===== config.mk =====
export PLATFORM = asap7
export DESIGN_NAME = arb_spi_port
export DESIGN_NICKNAME = d
export VERILOG_FILES = /design/src/rtl/tbots_arb_pkg.sv /design/src/rtl/spi_clk_div.sv /design/src/rtl/arb_spi_port.sv
export SDC_FILE = /design/constraint.sdc
export NUM_CORES = 1
export LEC_CHECK = 0
export ABC_AREA = 1
export BUFFER_PORTS_ARGS = -buffer_cell BUFx2_ASAP7_75t_R
export CAP_MARGIN = 5
export CELL_PAD_IN_SITES_DETAIL_PLACEMENT = 1
export CELL_PAD_IN_SITES_GLOBAL_PLACEMENT = 1
export CORE_MARGIN = 1.5
export CORE_UTILIZATION = 45
export CORNER = WC
export CTS_CLUSTER_DIAMETER = 15
export DETAILED_ROUTE_END_ITERATION = 8
export HOLD_SLACK_MARGIN = 2.0
export PLACE_DENSITY = 0.9
export SLEW_MARGIN = 20
export SYNTH_ARGS = -nofsm -noshare
export SYNTH_HDL_FRONTEND = slang
export SYNTH_SLANG_ARGS = --single-unit

===== constraint.sdc =====
# times in ps, capacitances in fF
create_clock -name hostCLK -period 650 [get_ports hostCLK]
set_input_delay 130 -clock hostCLK [delete_from_list [all_inputs] [get_ports hostCLK]]
set_output_delay 130 -clock hostCLK [all_outputs]
set_load 1 [all_outputs]

===== src/rtl/tbots_arb_pkg.sv =====
// Shared types and default sizing for the arbitrated SPI port.
package tbots_arb_pkg;

    localparam int unsigned DEF_WIDTH   = 5;
    localparam int unsigned DEF_DATA_W  = 16;
    localparam int unsigned DEF_CLK_DIV = 4;

    typedef enum logic [1:0] {
        ST_IDLE    = 2'd0,
        ST_SHIFT   = 2'd1,
        ST_DONE    = 2'd2,
        ST_RELEASE = 2'd3
    } arb_state_e;

endpackage


===== src/rtl/spi_clk_div.sv =====
// SCLK divider: emits one-cycle rise/fall ticks every CLK_DIV cycles while enabled.
module spi_clk_div #(
    parameter int unsigned CLK_DIV = 4
) (
    input  logic hostCLK,
    input  logic reset,
    input  logic en,
    output logic rise_tick_c,
    output logic fall_tick_c
);

    localparam int unsigned CNT_W = 8;

    logic [CNT_W-1:0] div_cnt;
    logic             phase;
    logic             tick_c;

    // phase=0 means the next tick raises sclk
    assign tick_c      = en && (div_cnt == CNT_W'(CLK_DIV - 1));
    assign rise_tick_c = tick_c && !phase;
    assign fall_tick_c = tick_c && phase;

    always_ff @(posedge hostCLK or posedge reset) begin
        if (reset) begin
            div_cnt <= '0;
            phase   <= 1'b0;
        end else if (!en) begin
            div_cnt <= '0;
            phase   <= 1'b0;
        end else if (tick_c) begin
            div_cnt <= '0;
            phase   <= !phase;
        end else begin
            div_cnt <= div_cnt + 1'b1;
        end
    end

endmodule


===== src/rtl/arb_spi_port.sv =====
// SPI mode-0 master shared by round-robin arbitrated users.
// Optional sticky multi-hot grant check enabled by macro ARB_SPI_GRANT_CHECK_EN.
module arb_spi_port
    import tbots_arb_pkg::*;
#(
    parameter int unsigned WIDTH   = DEF_WIDTH,
    parameter int unsigned DATA_W  = DEF_DATA_W,
    parameter int unsigned CLK_DIV = DEF_CLK_DIV
) (
    input  logic                    hostCLK,
    input  logic                    reset,
    input  logic [WIDTH-1:0]        grant,
    input  logic [WIDTH*DATA_W-1:0] tx_data,
    output logic [DATA_W-1:0]       rx_data,
    output logic [WIDTH-1:0]        done,
    output logic                    busy,
    output logic                    sclk,
    output logic                    mosi,
    output logic                    cs_n,
    input  logic                    miso
`ifdef ARB_SPI_GRANT_CHECK_EN
    ,
    output logic                    grant_err
`endif
);

    localparam int unsigned OWN_W = (WIDTH > 1) ? $clog2(WIDTH) : 1;
    localparam int unsigned BIT_W = (DATA_W > 1) ? $clog2(DATA_W) : 1;

    arb_state_e        state, state_nxt;
    logic [OWN_W-1:0]  owner, owner_nxt;
    logic [DATA_W-1:0] tx_shift, tx_shift_nxt;
    logic [DATA_W-1:0] rx_shift, rx_shift_nxt;
    logic [BIT_W-1:0]  bit_cnt, bit_cnt_nxt;
    logic [DATA_W-1:0] rx_data_nxt;
    logic [WIDTH-1:0]  done_nxt;
    logic              busy_nxt, sclk_nxt, mosi_nxt, cs_n_nxt;

    logic [OWN_W-1:0]  sel_idx_c;
    logic [DATA_W-1:0] sel_word_c;
    logic              rise_tick_c, fall_tick_c;

    spi_clk_div #(
        .CLK_DIV (CLK_DIV)
    ) u_clk_div (
        .hostCLK     (hostCLK),
        .reset       (reset),
        .en          (state == ST_SHIFT),
        .rise_tick_c (rise_tick_c),
        .fall_tick_c (fall_tick_c)
    );

    // Lowest set grant index wins; descending scan lets the lowest overwrite.
    always_comb begin
        sel_idx_c  = '0;
        sel_word_c = '0;
        for (int i = WIDTH - 1; i >= 0; i--) begin
            if (grant[i]) begin
                sel_idx_c  = OWN_W'(i);
                sel_word_c = tx_data[i*DATA_W +: DATA_W];
            end
        end
    end

    always_ff @(posedge hostCLK or posedge reset) begin
        if (reset) begin
            state    <= ST_IDLE;
            owner    <= '0;
            tx_shift <= '0;
            rx_shift <= '0;
            bit_cnt  <= '0;
            rx_data  <= '0;
            done     <= '0;
            busy     <= 1'b0;
            sclk     <= 1'b0;
            mosi     <= 1'b0;
            cs_n     <= 1'b1;
        end else begin
            state    <= state_nxt;
            owner    <= owner_nxt;
            tx_shift <= tx_shift_nxt;
            rx_shift <= rx_shift_nxt;
            bit_cnt  <= bit_cnt_nxt;
            rx_data  <= rx_data_nxt;
            done     <= done_nxt;
            busy     <= busy_nxt;
            sclk     <= sclk_nxt;
            mosi     <= mosi_nxt;
            cs_n     <= cs_n_nxt;
        end
    end

    // Outputs are registered from the decoded next state.
    always_comb begin
        state_nxt    = state;
        owner_nxt    = owner;
        tx_shift_nxt = tx_shift;
        rx_shift_nxt = rx_shift;
        bit_cnt_nxt  = bit_cnt;
        rx_data_nxt  = rx_data;
        done_nxt     = '0;
        sclk_nxt     = sclk;
        mosi_nxt     = mosi;
        cs_n_nxt     = cs_n;

        unique case (state)
            ST_IDLE: begin
                sclk_nxt = 1'b0;
                cs_n_nxt = 1'b1;
                mosi_nxt = 1'b0;
                if (|grant) begin
                    owner_nxt    = sel_idx_c;
                    tx_shift_nxt = sel_word_c;
                    rx_shift_nxt = '0;
                    bit_cnt_nxt  = '0;
                    mosi_nxt     = sel_word_c[DATA_W-1];
                    cs_n_nxt     = 1'b0;
                    state_nxt    = ST_SHIFT;
                end
            end
            ST_SHIFT: begin
                if (!grant[owner]) begin
                    // owner withdrew: abort silently
                    state_nxt = ST_IDLE;
                    cs_n_nxt  = 1'b1;
                    sclk_nxt  = 1'b0;
                    mosi_nxt  = 1'b0;
                end else if (rise_tick_c) begin
                    sclk_nxt     = 1'b1;
                    rx_shift_nxt = {rx_shift[DATA_W-2:0], miso};
                end else if (fall_tick_c) begin
                    sclk_nxt = 1'b0;
                    if (bit_cnt == BIT_W'(DATA_W - 1)) begin
                        state_nxt       = ST_DONE;
                        cs_n_nxt        = 1'b1;
                        mosi_nxt        = 1'b0;
                        rx_data_nxt     = rx_shift;
                        done_nxt[owner] = 1'b1;
                    end else begin
                        bit_cnt_nxt  = bit_cnt + 1'b1;
                        tx_shift_nxt = {tx_shift[DATA_W-2:0], 1'b0};
                        mosi_nxt     = tx_shift[DATA_W-2];
                    end
                end
            end
            ST_DONE: begin
                state_nxt = ST_RELEASE;
            end
            ST_RELEASE: begin
                if (!grant[owner]) begin
                    state_nxt = ST_IDLE;
                end
            end
            default: begin
                state_nxt = ST_IDLE;
            end
        endcase

        busy_nxt = (state_nxt != ST_IDLE);
    end

`ifdef ARB_SPI_GRANT_CHECK_EN
    // Sticky flag for more than one grant bit high in any cycle.
    always_ff @(posedge hostCLK or posedge reset) begin
        if (reset) begin
            grant_err <= 1'b0;
        end else if ((grant & (grant - 1'b1)) != '0) begin
            grant_err <= 1'b1;
        end
    end
`endif

endmodule


==> results of run 1 <==
==> per-layer routing <==
layer	up-vias	routed length [microns]	track usage, %	part of all wire (%)
M1	2131	-	-	-
M2	2974	529	16.5	32
M3	270	819	16.6	50
M4	114	124	1.90	7.6
M5	0	154	4.15	9.5
M6	0	0	0	0
M7	-	0	0	0
==> power breakdown <==
group          switching (uW)  total, uW  internal, uW
registers                28.0        146           118
logic                     186        294           108
clock network            37.1       73.4          36.3
total                     251        513           261
==> layout make-up <==
| type | count | area share (%) |
|---|---|---|
| flip-flops and latches | 74 | 31.3 |
| clock inverters | 3 | 0.260 |
| well taps | 94 | 3.05 |
| repair buffers | 130 | 11.3 |
| multi-input cells | 380 | 44.3 |
| inverters | 87 | 4.40 |
| clock buffers | 13 | 1.75 |
| tie cells | 74 | 3.61 |
==> sequential cells by signal, indices dropped and copies added, names as in the netlist <==
register,cells
state,2
done,5
sclk,1
owner,3
bit_cnt,4
rx_data,16
tx_shift,15
cs_n,1
u_clk_div.phase,1
u_clk_div.div_cnt,8
rx_shift,16
mosi,1
busy,1
==> worst max-delay path: cells and delay by family (launching register included) <==
family          cells  cell delay (ps)
compound gates      3              139
buf+inv             3              140
flops               1              142
simple gates        3               97
==> final timing paths <==
kind	to	startpoint	slack (ps)	cells after the start
max	tx_shift[10]$_DFFE_PP0P_	owner[0]$_DFFE_PP0P_	96	9
min	rx_data[1]$_DFFE_PP0P_	reset	46	2
max reg2reg	tx_shift[10]$_DFFE_PP0P_	owner[0]$_DFFE_PP0P_	96	9
min reg2reg	tx_shift[12]$_DFFE_PP0P_	tx_shift[12]$_DFFE_PP0P_	81	1
max in group asynchronous	u_clk_div.div_cnt[2]$_DFF_PP0_	reset	452	4
min in group hostCLK	tx_shift[12]$_DFFE_PP0P_	tx_shift[12]$_DFFE_PP0P_	81	1
==> logic make-up (layout without fill, tap and decap cells) <==
group / after synthesis / count (layout) / share of synthesized area (%)
xor+xnor: 1 / 1 / 0.213
compound gates: 160 / 160 / 23.6
simple gates: 219 / 219 / 29.1
other cells: 1 / 74 / 0.0582
buf+inv: 122 / 233 / 9.68
flops: 74 / 74 / 37.3
==> placed cells by master (no fill, tap or decap) <==
cell type / synthesis / routed
BUFx8: 0 / 1
OR2x2: 1 / 1
NOR2x1: 39 / 39
OA21x2: 23 / 23
DFFASRHQNx1: 74 / 74
AND4x1: 1 / 1
INVx3: 1 / 4
BUFx3: 7 / 2
OR3x1: 1 / 1
XOR2x2: 1 / 1
BUFx2: 18 / 123
OAI21x1: 60 / 60
INVx2: 3 / 3
NOR2x2: 1 / 1
INVx1: 82 / 81
INVx4: 1 / 2
AO32x1: 1 / 1
AO21x1: 21 / 21
NAND2x2: 2 / 2
BUFx6f: 4 / 4
AND2x2: 10 / 10
BUFx10: 0 / 2
AOI21x1: 55 / 55
BUFx12f: 1 / 2
NAND3x2: 1 / 1
BUFx4: 0 / 9
AND3x1: 39 / 39
NOR3x1: 8 / 8
NAND3x1: 24 / 24
TIEHIx1: 1 / 74
NAND2x1: 92 / 92
==> metrics by stage <==
stage,utilization (%),instances
2_1_floorplan,-,650
3_3_place_gp,53.4,837
3_5_place_dp,53.4,837
4_1_cts,54.5,853
5_1_grt,54.8,855
6_report,54.8,855
==> results.yml, run 1 <==
place:
  placed_cell_area_sq_um: 87.4
  numPortBuffers: 112
  globalplace.congestion: 0.541
  place_hpwl_microns: 1310
  dp_slack_ps: 59.4
global_route:
  grt_start_max_net_pins: 55
  grt_pass1_wl_microns: 2620
  grt_pass1_vias: 5550
  grt_overflow: 0
  track_usage_pct: 8.00
sta:
  timing.fmax_mhz: 1810
  setup_viol: 0
  fin_ws_ps: 96.3
  final_max_slew_viol_count: 0
  hold_viol: 0
  period_minus_slack_ps: 554
  min_period_over_period_pct: 85.2
  relSlewSlack_pct: 35.6
  holdWs_ps: 45.8
  worstMarginPinSlew_ps: 206
  rsz0062_at_grt: "false"
  fin_skew_ps: 6.39
  setup_tns_ps: 0
logic_synthesis:
  ys_types: 29
  async_reset_ff_share_pct: 100
  synth_most_common_cell: "NAND2x1"
  yosys-top-cells-count: "92 x NAND2x1, 82 x INVx1, 74 x DFFASRHQNx1, 60 x OAI21x1, 55 x AOI21x1"
  synth_seq_cells: 74
  netlist_top_cells_area: "DFFASRHQNx1 37%, NAND2x1 11%, OAI21x1 9.3%"
  syn_area_sq_um: 75.1
  yosysSeqAreaShare_pct: 37.3
  synth_ff_type: "DFFASRHQNx1"
  syn_area_per_cell_sq_um: 0.130
  yosys_warnings: 1
  synth.largest_area_cell: "DFFASRHQNx1"
  synth_cells: 577
  synth.top_cell.area_share_pct: 37.3
layout:
  layout.nets: 844
  multi_input_area_sq_um: 39.8
  register_area_sq_um: 28.1
  final_area_sq_um: 89.7
  n_antenna_cell: 0
  layout-drive-gt1-share_pct: 25.1
  syn2layout_area_growth_pct: 19.4
  n_fill_cell: 1221
critical_path:
  cp-end-kind: "register"
  slowest_delay_ps: 142
  arrival_ps: 614
  cp_max_fo: 17
  cp_cell_sequence: "INVx3 > NAND2x1 > NAND3x2 > INVx1 > OAI21x1 > OAI21x1 > BUFx6f > NAND2x1 > OAI21x1"
  worstSetupPathType: "reg2reg"
  crit_top_cell: "OAI21x1"
  worstSetupStartpointType: "register"
  critPathRequiredTime_ps: 710
  slowest_stage: "DFFASRHQNx1"
routing:
  dr.pass1.iters: 3
  vias_per_cell: 6.42
  vias: 5489
  drc: 0
  wire_per_inst_microns: 1.90
  ant_nets: 0
  drtIter0Drc: 78
  drt-total-wl_microns: 1630
clocking:
  cts-root-buf: "BUFx4"
  hold_buffers: 0
  cts.sinks: 74
  cts_resized: 0
  clk_latency_ps: 92
  htree_levels: 3
  cts_tree: "built"
  clockBufferDepth: 2
  cts_buffers: 9
  cts_setup_buffers: 0
  path_clk_slew_ps: 37
job:
  drv_cap: 0
worst_hold_path:
  hp-class: "in2async"
floorplan:
  die_w_microns: 15.9
  initial_core_util_pct: 45.9
  num_rows: 47
  ios: 113
  die-height_microns: 15.9
  core_area_sq_um: 164
  die_area_sq_um: 253
power_and_ir_drop:
  p_leak_uw: 0.868
  power.total_uw: 513
  powerDensity_nw_per_um2: 5720
  peakVddDrop_uv: 2180
run_status:
  outcome: "complete, no violations"
No activity file was read; power rests on OpenSTA's default activity.
==> inputs of run 2 (changes only) <==
--- a/config.mk
+++ b/config.mk
@@ -15,6 +15,7 @@
 export CORNER = WC
 export CTS_CLUSTER_DIAMETER = 15
 export DETAILED_ROUTE_END_ITERATION = 8
+export GPL_TIMING_DRIVEN = 0
 export HOLD_SLACK_MARGIN = 2.0
 export PLACE_DENSITY = 0.9
 export SLEW_MARGIN = 20
==> run 2 against run 1 <==
  * Sequential share of layout area decreased by 0.68 points
  * Utilization up 1.2 points
  * Clock-buffer cell count down 4
==> results.yml, run 2 (synthesized netlist as in run 1, its figures left out) <==
run_status:
  outcome: "complete, no violations"
sta:
  timing.fmax_mhz: 1900
  relSlewSlack_pct: 50.4
  worstMarginPinSlew_ps: 159
  hold_viol: 0
  setup_viol: 0
  final_max_slew_viol_count: 0
  period_minus_slack_ps: 526
  fin_skew_ps: 7.25
  holdWs_ps: 43.0
  setup_tns_ps: 0
  rsz0062_at_grt: "false"
  min_period_over_period_pct: 80.9
clocking:
  cts-root-buf: "BUFx4"
  clk_latency_ps: 97
  cts_setup_buffers: 0
  cts_resized: 0
  htree_levels: 3
  clockBufferDepth: 2
  cts_buffers: 9
  cts_tree: "built"
  cts.sinks: 74
  path_clk_slew_ps: 41
  hold_buffers: 0
layout:
  layout-drive-gt1-share_pct: 26.5
  layout.nets: 859
  n_fill_cell: 1237
  top_regs: "rx_data (16), rx_shift (16), tx_shift (15)"
  layout_common_cells: "126 x BUFx2, 92 x NAND2x1, 81 x INVx1, 74 x DFFASRHQNx1, 74 x TIEHIx1"
  syn2layout_area_growth_pct: 22.1
  final_common_cell: "BUFx2"
  n_antenna_cell: 0
  instances_no_fill: 870
  fin_util_pct: 56.0
global_route:
  track_usage_pct: 8.39
  grt_pass1_wl_microns: 2720
  grt_overflow: 0
  grt_start_max_net_pins: 32
  use_m2_pct: 17.3
  grt_pass1_vias: 5695
  m3_usage_pct: 17.1
  top_usage_layer: "M2"
  grt_util_m4_pct: 2.66
critical_path:
  cp_max_fo: 10
  arrival_ps: 590
  worstSetupPathType: "reg2reg"
  critPathRequiredTime_ps: 714
  cp-end-kind: "register"
  worstSetupStartpointType: "register"
power_and_ir_drop:
  power.total_uw: 523
  peakVddDrop_uv: 2330
  powerDensity_nw_per_um2: 5700
  p_leak_uw: 0.899
routing:
  drc: 0
  vias: 5520
  ant_nets: 0
  dr.pass1.iters: 4
  wire_per_inst_microns: 1.96
  drt-total-wl_microns: 1710
  vias_per_cell: 6.34
  drtIter0Drc: 119
place:
  numPortBuffers: 108
  globalplace.congestion: 0.565
  place_hpwl_microns: 1410
  place_inst: 854
floorplan:
  initial_core_util_pct: 45.9
  die_area_sq_um: 253
  die_w_microns: 15.9
  core_area_sq_um: 164
  ios: 113
  num_rows: 47
  die-height_microns: 15.9
worst_hold_path:
  hp-class: "in2async"
job:
  drv_cap: 0
[run 2: cell count changes in the layout (fill, tap and decap cells not counted), moves of 2 or more]
| cell | change |
|---|---|
| BUFx16f | +2 |
| BUFx10 | -2 |
| BUFx2 | +3 |
| INVx5 | +2 |
| BUFx3 | +5 |
| INVx3 | -3 |
| INVx4 | +2 |
| BUFx4f | +5 |
[run 2: routing by layer]
layer	routed length (microns)	vias to the layer above
M1	-	2161
M2	593	2993
M3	825	258
M4	126	104
M5	160	4
M6	0	0
M7	0	-
[run 2: cell type report]
| cell class | count | area [sq um] | share of cell area [%] |
|---|---|---|---|
| plain buffers | 35 | 3.35 | 3.66 |
| flip-flops and latches | 74 | 28.1 | 30.6 |
| tie cells | 74 | 3.24 | 3.53 |
| well taps | 94 | 2.74 | 2.99 |
| clock inverters | 7 | 1.17 | 1.27 |
| repair buffers | 110 | 8.51 | 9.28 |
| clock buffers | 9 | 0.919 | 1.00 |
| multi-input cells | 380 | 39.8 | 43.4 |
| inverters | 87 | 3.97 | 4.32 |
[run 2: per-stage QoR]
| stage | worst slack [ps] | cell area [sq um] |
|---|---|---|
| after floorplan | 67.7 | 78.3 |
| after global placement | -77.9 | 88.9 |
| after detailed placement | 122 | 89.6 |
| after CTS | 122 | 91.7 |
| after global routing | 104 | 91.7 |
| final | 124 | 91.7 |
[run 2: where the power goes]
| group | internal (uW) | switching (uW) | total (uW) |
|---|---|---|---|
| sequential | 117 | 25.0 | 142 |
| combinational | 116 | 194 | 311 |
| clock | 25.5 | 44.4 | 69.9 |
[run 2: worst max-delay path: stages (launching register included)]
cell and delay, ps:
DFFASRHQNx1 124, INVx1 39, NAND2x1 37, AOI21x1 29, NOR2x1 34, NAND2x2 60
INVx2 27, OAI21x1 51, BUFx6f 53, NAND2x1 21, OAI21x1 14
[run 2: worst paths after layout]
| kind | start | end | slack (ps) | cells past startpoint |
|---|---|---|---|---|
| worst max-delay path | owner[1]$_DFFE_PP0P_ | rx_shift[9]$_DFFE_PP0P_ | 124 | 10 |
| min in group hostCLK | tx_shift[7]$_DFFE_PP0P_ | tx_shift[7]$_DFFE_PP0P_ | 81 | 1 |
| worst min register to register | tx_shift[7]$_DFFE_PP0P_ | tx_shift[7]$_DFFE_PP0P_ | 81 | 1 |
| max in group asynchronous | reset | cs_n$_DFFE_PP1P_ | 502 | 3 |
| worst min-delay path | reset | rx_data[0]$_DFFE_PP0P_ | 43 | 2 |
| worst max register to register | owner[1]$_DFFE_PP0P_ | rx_shift[9]$_DFFE_PP0P_ | 124 | 10 |
==> inputs of run 3 (changes only) <==
--- a/config.mk
+++ b/config.mk
@@ -11,13 +11,13 @@
 export CELL_PAD_IN_SITES_DETAIL_PLACEMENT = 1
 export CELL_PAD_IN_SITES_GLOBAL_PLACEMENT = 1
 export CORE_MARGIN = 1.5
-export CORE_UTILIZATION = 45
+export CORE_UTILIZATION = 40
 export CORNER = WC
 export CTS_CLUSTER_DIAMETER = 15
 export DETAILED_ROUTE_END_ITERATION = 8
 export GPL_TIMING_DRIVEN = 0
 export HOLD_SLACK_MARGIN = 2.0
-export PLACE_DENSITY = 0.9
+export PLACE_DENSITY = 0.85
 export SLEW_MARGIN = 20
 export SYNTH_ARGS = -nofsm -noshare
 export SYNTH_HDL_FRONTEND = slang
==> constraint.sdc (replaced) <==
# times in ps, capacitances in fF
create_clock -name hostCLK -period 435 [get_ports hostCLK]
set_input_delay 87 -clock hostCLK [delete_from_list [all_inputs] [get_ports hostCLK]]
set_output_delay 87 -clock hostCLK [all_outputs]
set_load 1 [all_outputs]
==> run 3 against run 2 <==
  * The flow now finishes with violations (negative setup slack)
  * Utilization decreased by 2.7 points
  * Flip-flop and latch count did not move
  * Setup slack lost 140 ps
  * Routed wire length up 12%
  * Fmax increased by 17%
  * Final area grew 7.1%
  * Critical path type unchanged
==> results.yml, run 3 (synthesized netlist as in run 1, its figures left out) <==
clocking:
  htree_levels: 3
  clk_latency_ps: 95
  clockBufferDepth: 2
  cts_tree: "built"
  cts-root-buf: "BUFx4"
  hold_buffers: 0
  cts_buffers: 9
  cts.sinks: 74
  path_clk_slew_ps: 39
layout:
  fin_util_pct: 53.3
  register_area_sq_um: 28.1
  n_fill_cell: 1295
  final_common_cell: "BUFx2"
  multi_input_area_sq_um: 40.9
  layout-drive-gt1-share_pct: 33.7
  top_regs: "rx_data (16), rx_shift (16), tx_shift (15)"
  layout.nets: 905
  syn2layout_area_growth_pct: 30.7
  instances_no_fill: 922
  layout_common_cells: "152 x BUFx2, 79 x NAND2x1, 75 x INVx1, 74 x DFFASRHQNx1, 74 x TIEHIx1"
  n_antenna_cell: 0
sta:
  worstMarginPinSlew_ps: 120
  setup_tns_ps: -305
  min_period_over_period_pct: 103
  fin_skew_ps: 7.05
  rsz0062_at_grt: "true"
  hold_viol: 0
  relSlewSlack_pct: 62.4
  period_minus_slack_ps: 449
  final_max_slew_viol_count: 0
  timing.fmax_mhz: 2230
  setup_viol: 34
  fin_ws_ps: -13.8
routing:
  drc: 0
  ant_nets: 0
  wl_m2_microns: 653
  dr_wl_m3_microns: 998
  wl_m4_microns: 122
  drtIter0Drc: 83
  drt-total-wl_microns: 1900
  vias: 5887
  vias_per_cell: 6.39
  wire_per_inst_microns: 2.06
  dr.pass1.iters: 4
power_and_ir_drop:
  power.total_uw: 901
  p_leak_uw: 1.03
  peakVddDrop_uv: 4330
  powerDensity_nw_per_um2: 9170
critical_path:
  arrival_ps: 510
  worst_r2r_endpoint: "rx_shift[1]$_DFFE_PP0P_"
  r2r_start: "owner[0]$_DFFE_PP0P_"
  worstSetupStartpointType: "register"
  cp-end-kind: "register"
  ff2ff_setup_slack_ps: -14
  cp_max_fo: 7
  worstSetupPathType: "reg2reg"
  reg2reg_depth: 11
  critPathRequiredTime_ps: 496
global_route:
  grt_pass1_wl_microns: 2960
  grt_overflow: 0
  track_usage_pct: 8.09
  grt_pass1_vias: 5985
  grt_start_max_net_pins: 29
floorplan:
  ios: 113
  die-height_microns: 16.7
  initial_core_util_pct: 40.7
  num_rows: 50
  core_area_sq_um: 184
  die_area_sq_um: 279
  die_w_microns: 16.7
place:
  place_inst: 860
  place_hpwl_microns: 1430
  dp_slack_ps: -82.7
  globalplace.congestion: 0.550
  numPortBuffers: 108
job:
  drv_cap: 0
run_status:
  violations: "negative setup slack"
  outcome: "finished, violations left"
worst_hold_path:
  hp-class: "in2async"
[run 3: cell types whose count changed in the layout (fill, tap and decap cells not counted), sizes merged]
| cell | change |
|---|---|
| BUF | +47 |
| INV | -1 |
[run 3: power by group]
part	internal, uW	switching (uW)	total (uW)
registers	175	35.1	211
clock network	43.0	62.3	105
logic	251	333	585
[run 3: routing by layer]
layer,track usage (%),share of wire (%),up-vias
M1,-,-,2252
M7,0,0,-
M5,3.53,6.7,2
M6,0,0,0
M2,16.0,34,3235
M3,17.4,52,286
M4,2.18,6.4,112
[run 3: through the flow]
step	cell area [sq um]	hold slack, ps
final	98.2	10.6
after global placement	89.5	81.1
after CTS	96.4	7.70
after global routing	98.2	4.99
after detailed placement	90.1	81.8
after floorplan	78.7	78.1
[run 3: how the worst max path moves through the flow]
stage / start / slack, ps / endpoint
after global routing: owner[0]$_DFFE_PP0P_ / -28 / rx_shift[4]$_DFFE_PP0P_
after global placement: owner[1]$_DFFE_PP0P_ / -75 / rx_shift[9]$_DFFE_PP0P_
after floorplan: owner[1]$_DFFE_PP0P_ / -31 / rx_shift[10]$_DFFE_PP0P_
after CTS: owner[0]$_DFFE_PP0P_ / -8 / rx_shift[11]$_DFFE_PP0P_
after detailed placement: owner[1]$_DFFE_PP0P_ / -83 / rx_shift[1]$_DFFE_PP0P_
final: owner[0]$_DFFE_PP0P_ / -14 / rx_shift[1]$_DFFE_PP0P_
[run 3: cell type report]
class / instances / area share [%]
Tie cell: 74 / 3.30
Timing Repair Buffer: 156 / 12.9
Buffer: 35 / 4.30
Clock buffer: 10 / 1.14
Tap cell: 100 / 2.97
Sequential cell: 74 / 28.6
Inverter: 87 / 4.20
Multi-Input combinational cell: 380 / 41.7
Clock inverter: 6 / 0.995
[run 3: critical path, stage by stage, from the launching register on]
cell	delay (ps)
DFFASRHQNx1	98
BUFx6f	41
INVx5	16
NAND2x2	12
AOI21x1	19
NOR2x1	29
NAND2x2	31
INVx2	18
OAI21x1	60
BUFx6f	57
NAND2x2	16
OAI21x1	13
[run 3: what timing repair did]
action / CTS / global route
gates cloned: 4 / 2
resized for setup: 35 / 25
endpoints found under the setup margin: 59 / 57
setup buffers: 31 / 9
pin swaps: 14 / 11
endpoints found under the hold margin: 0 / 0
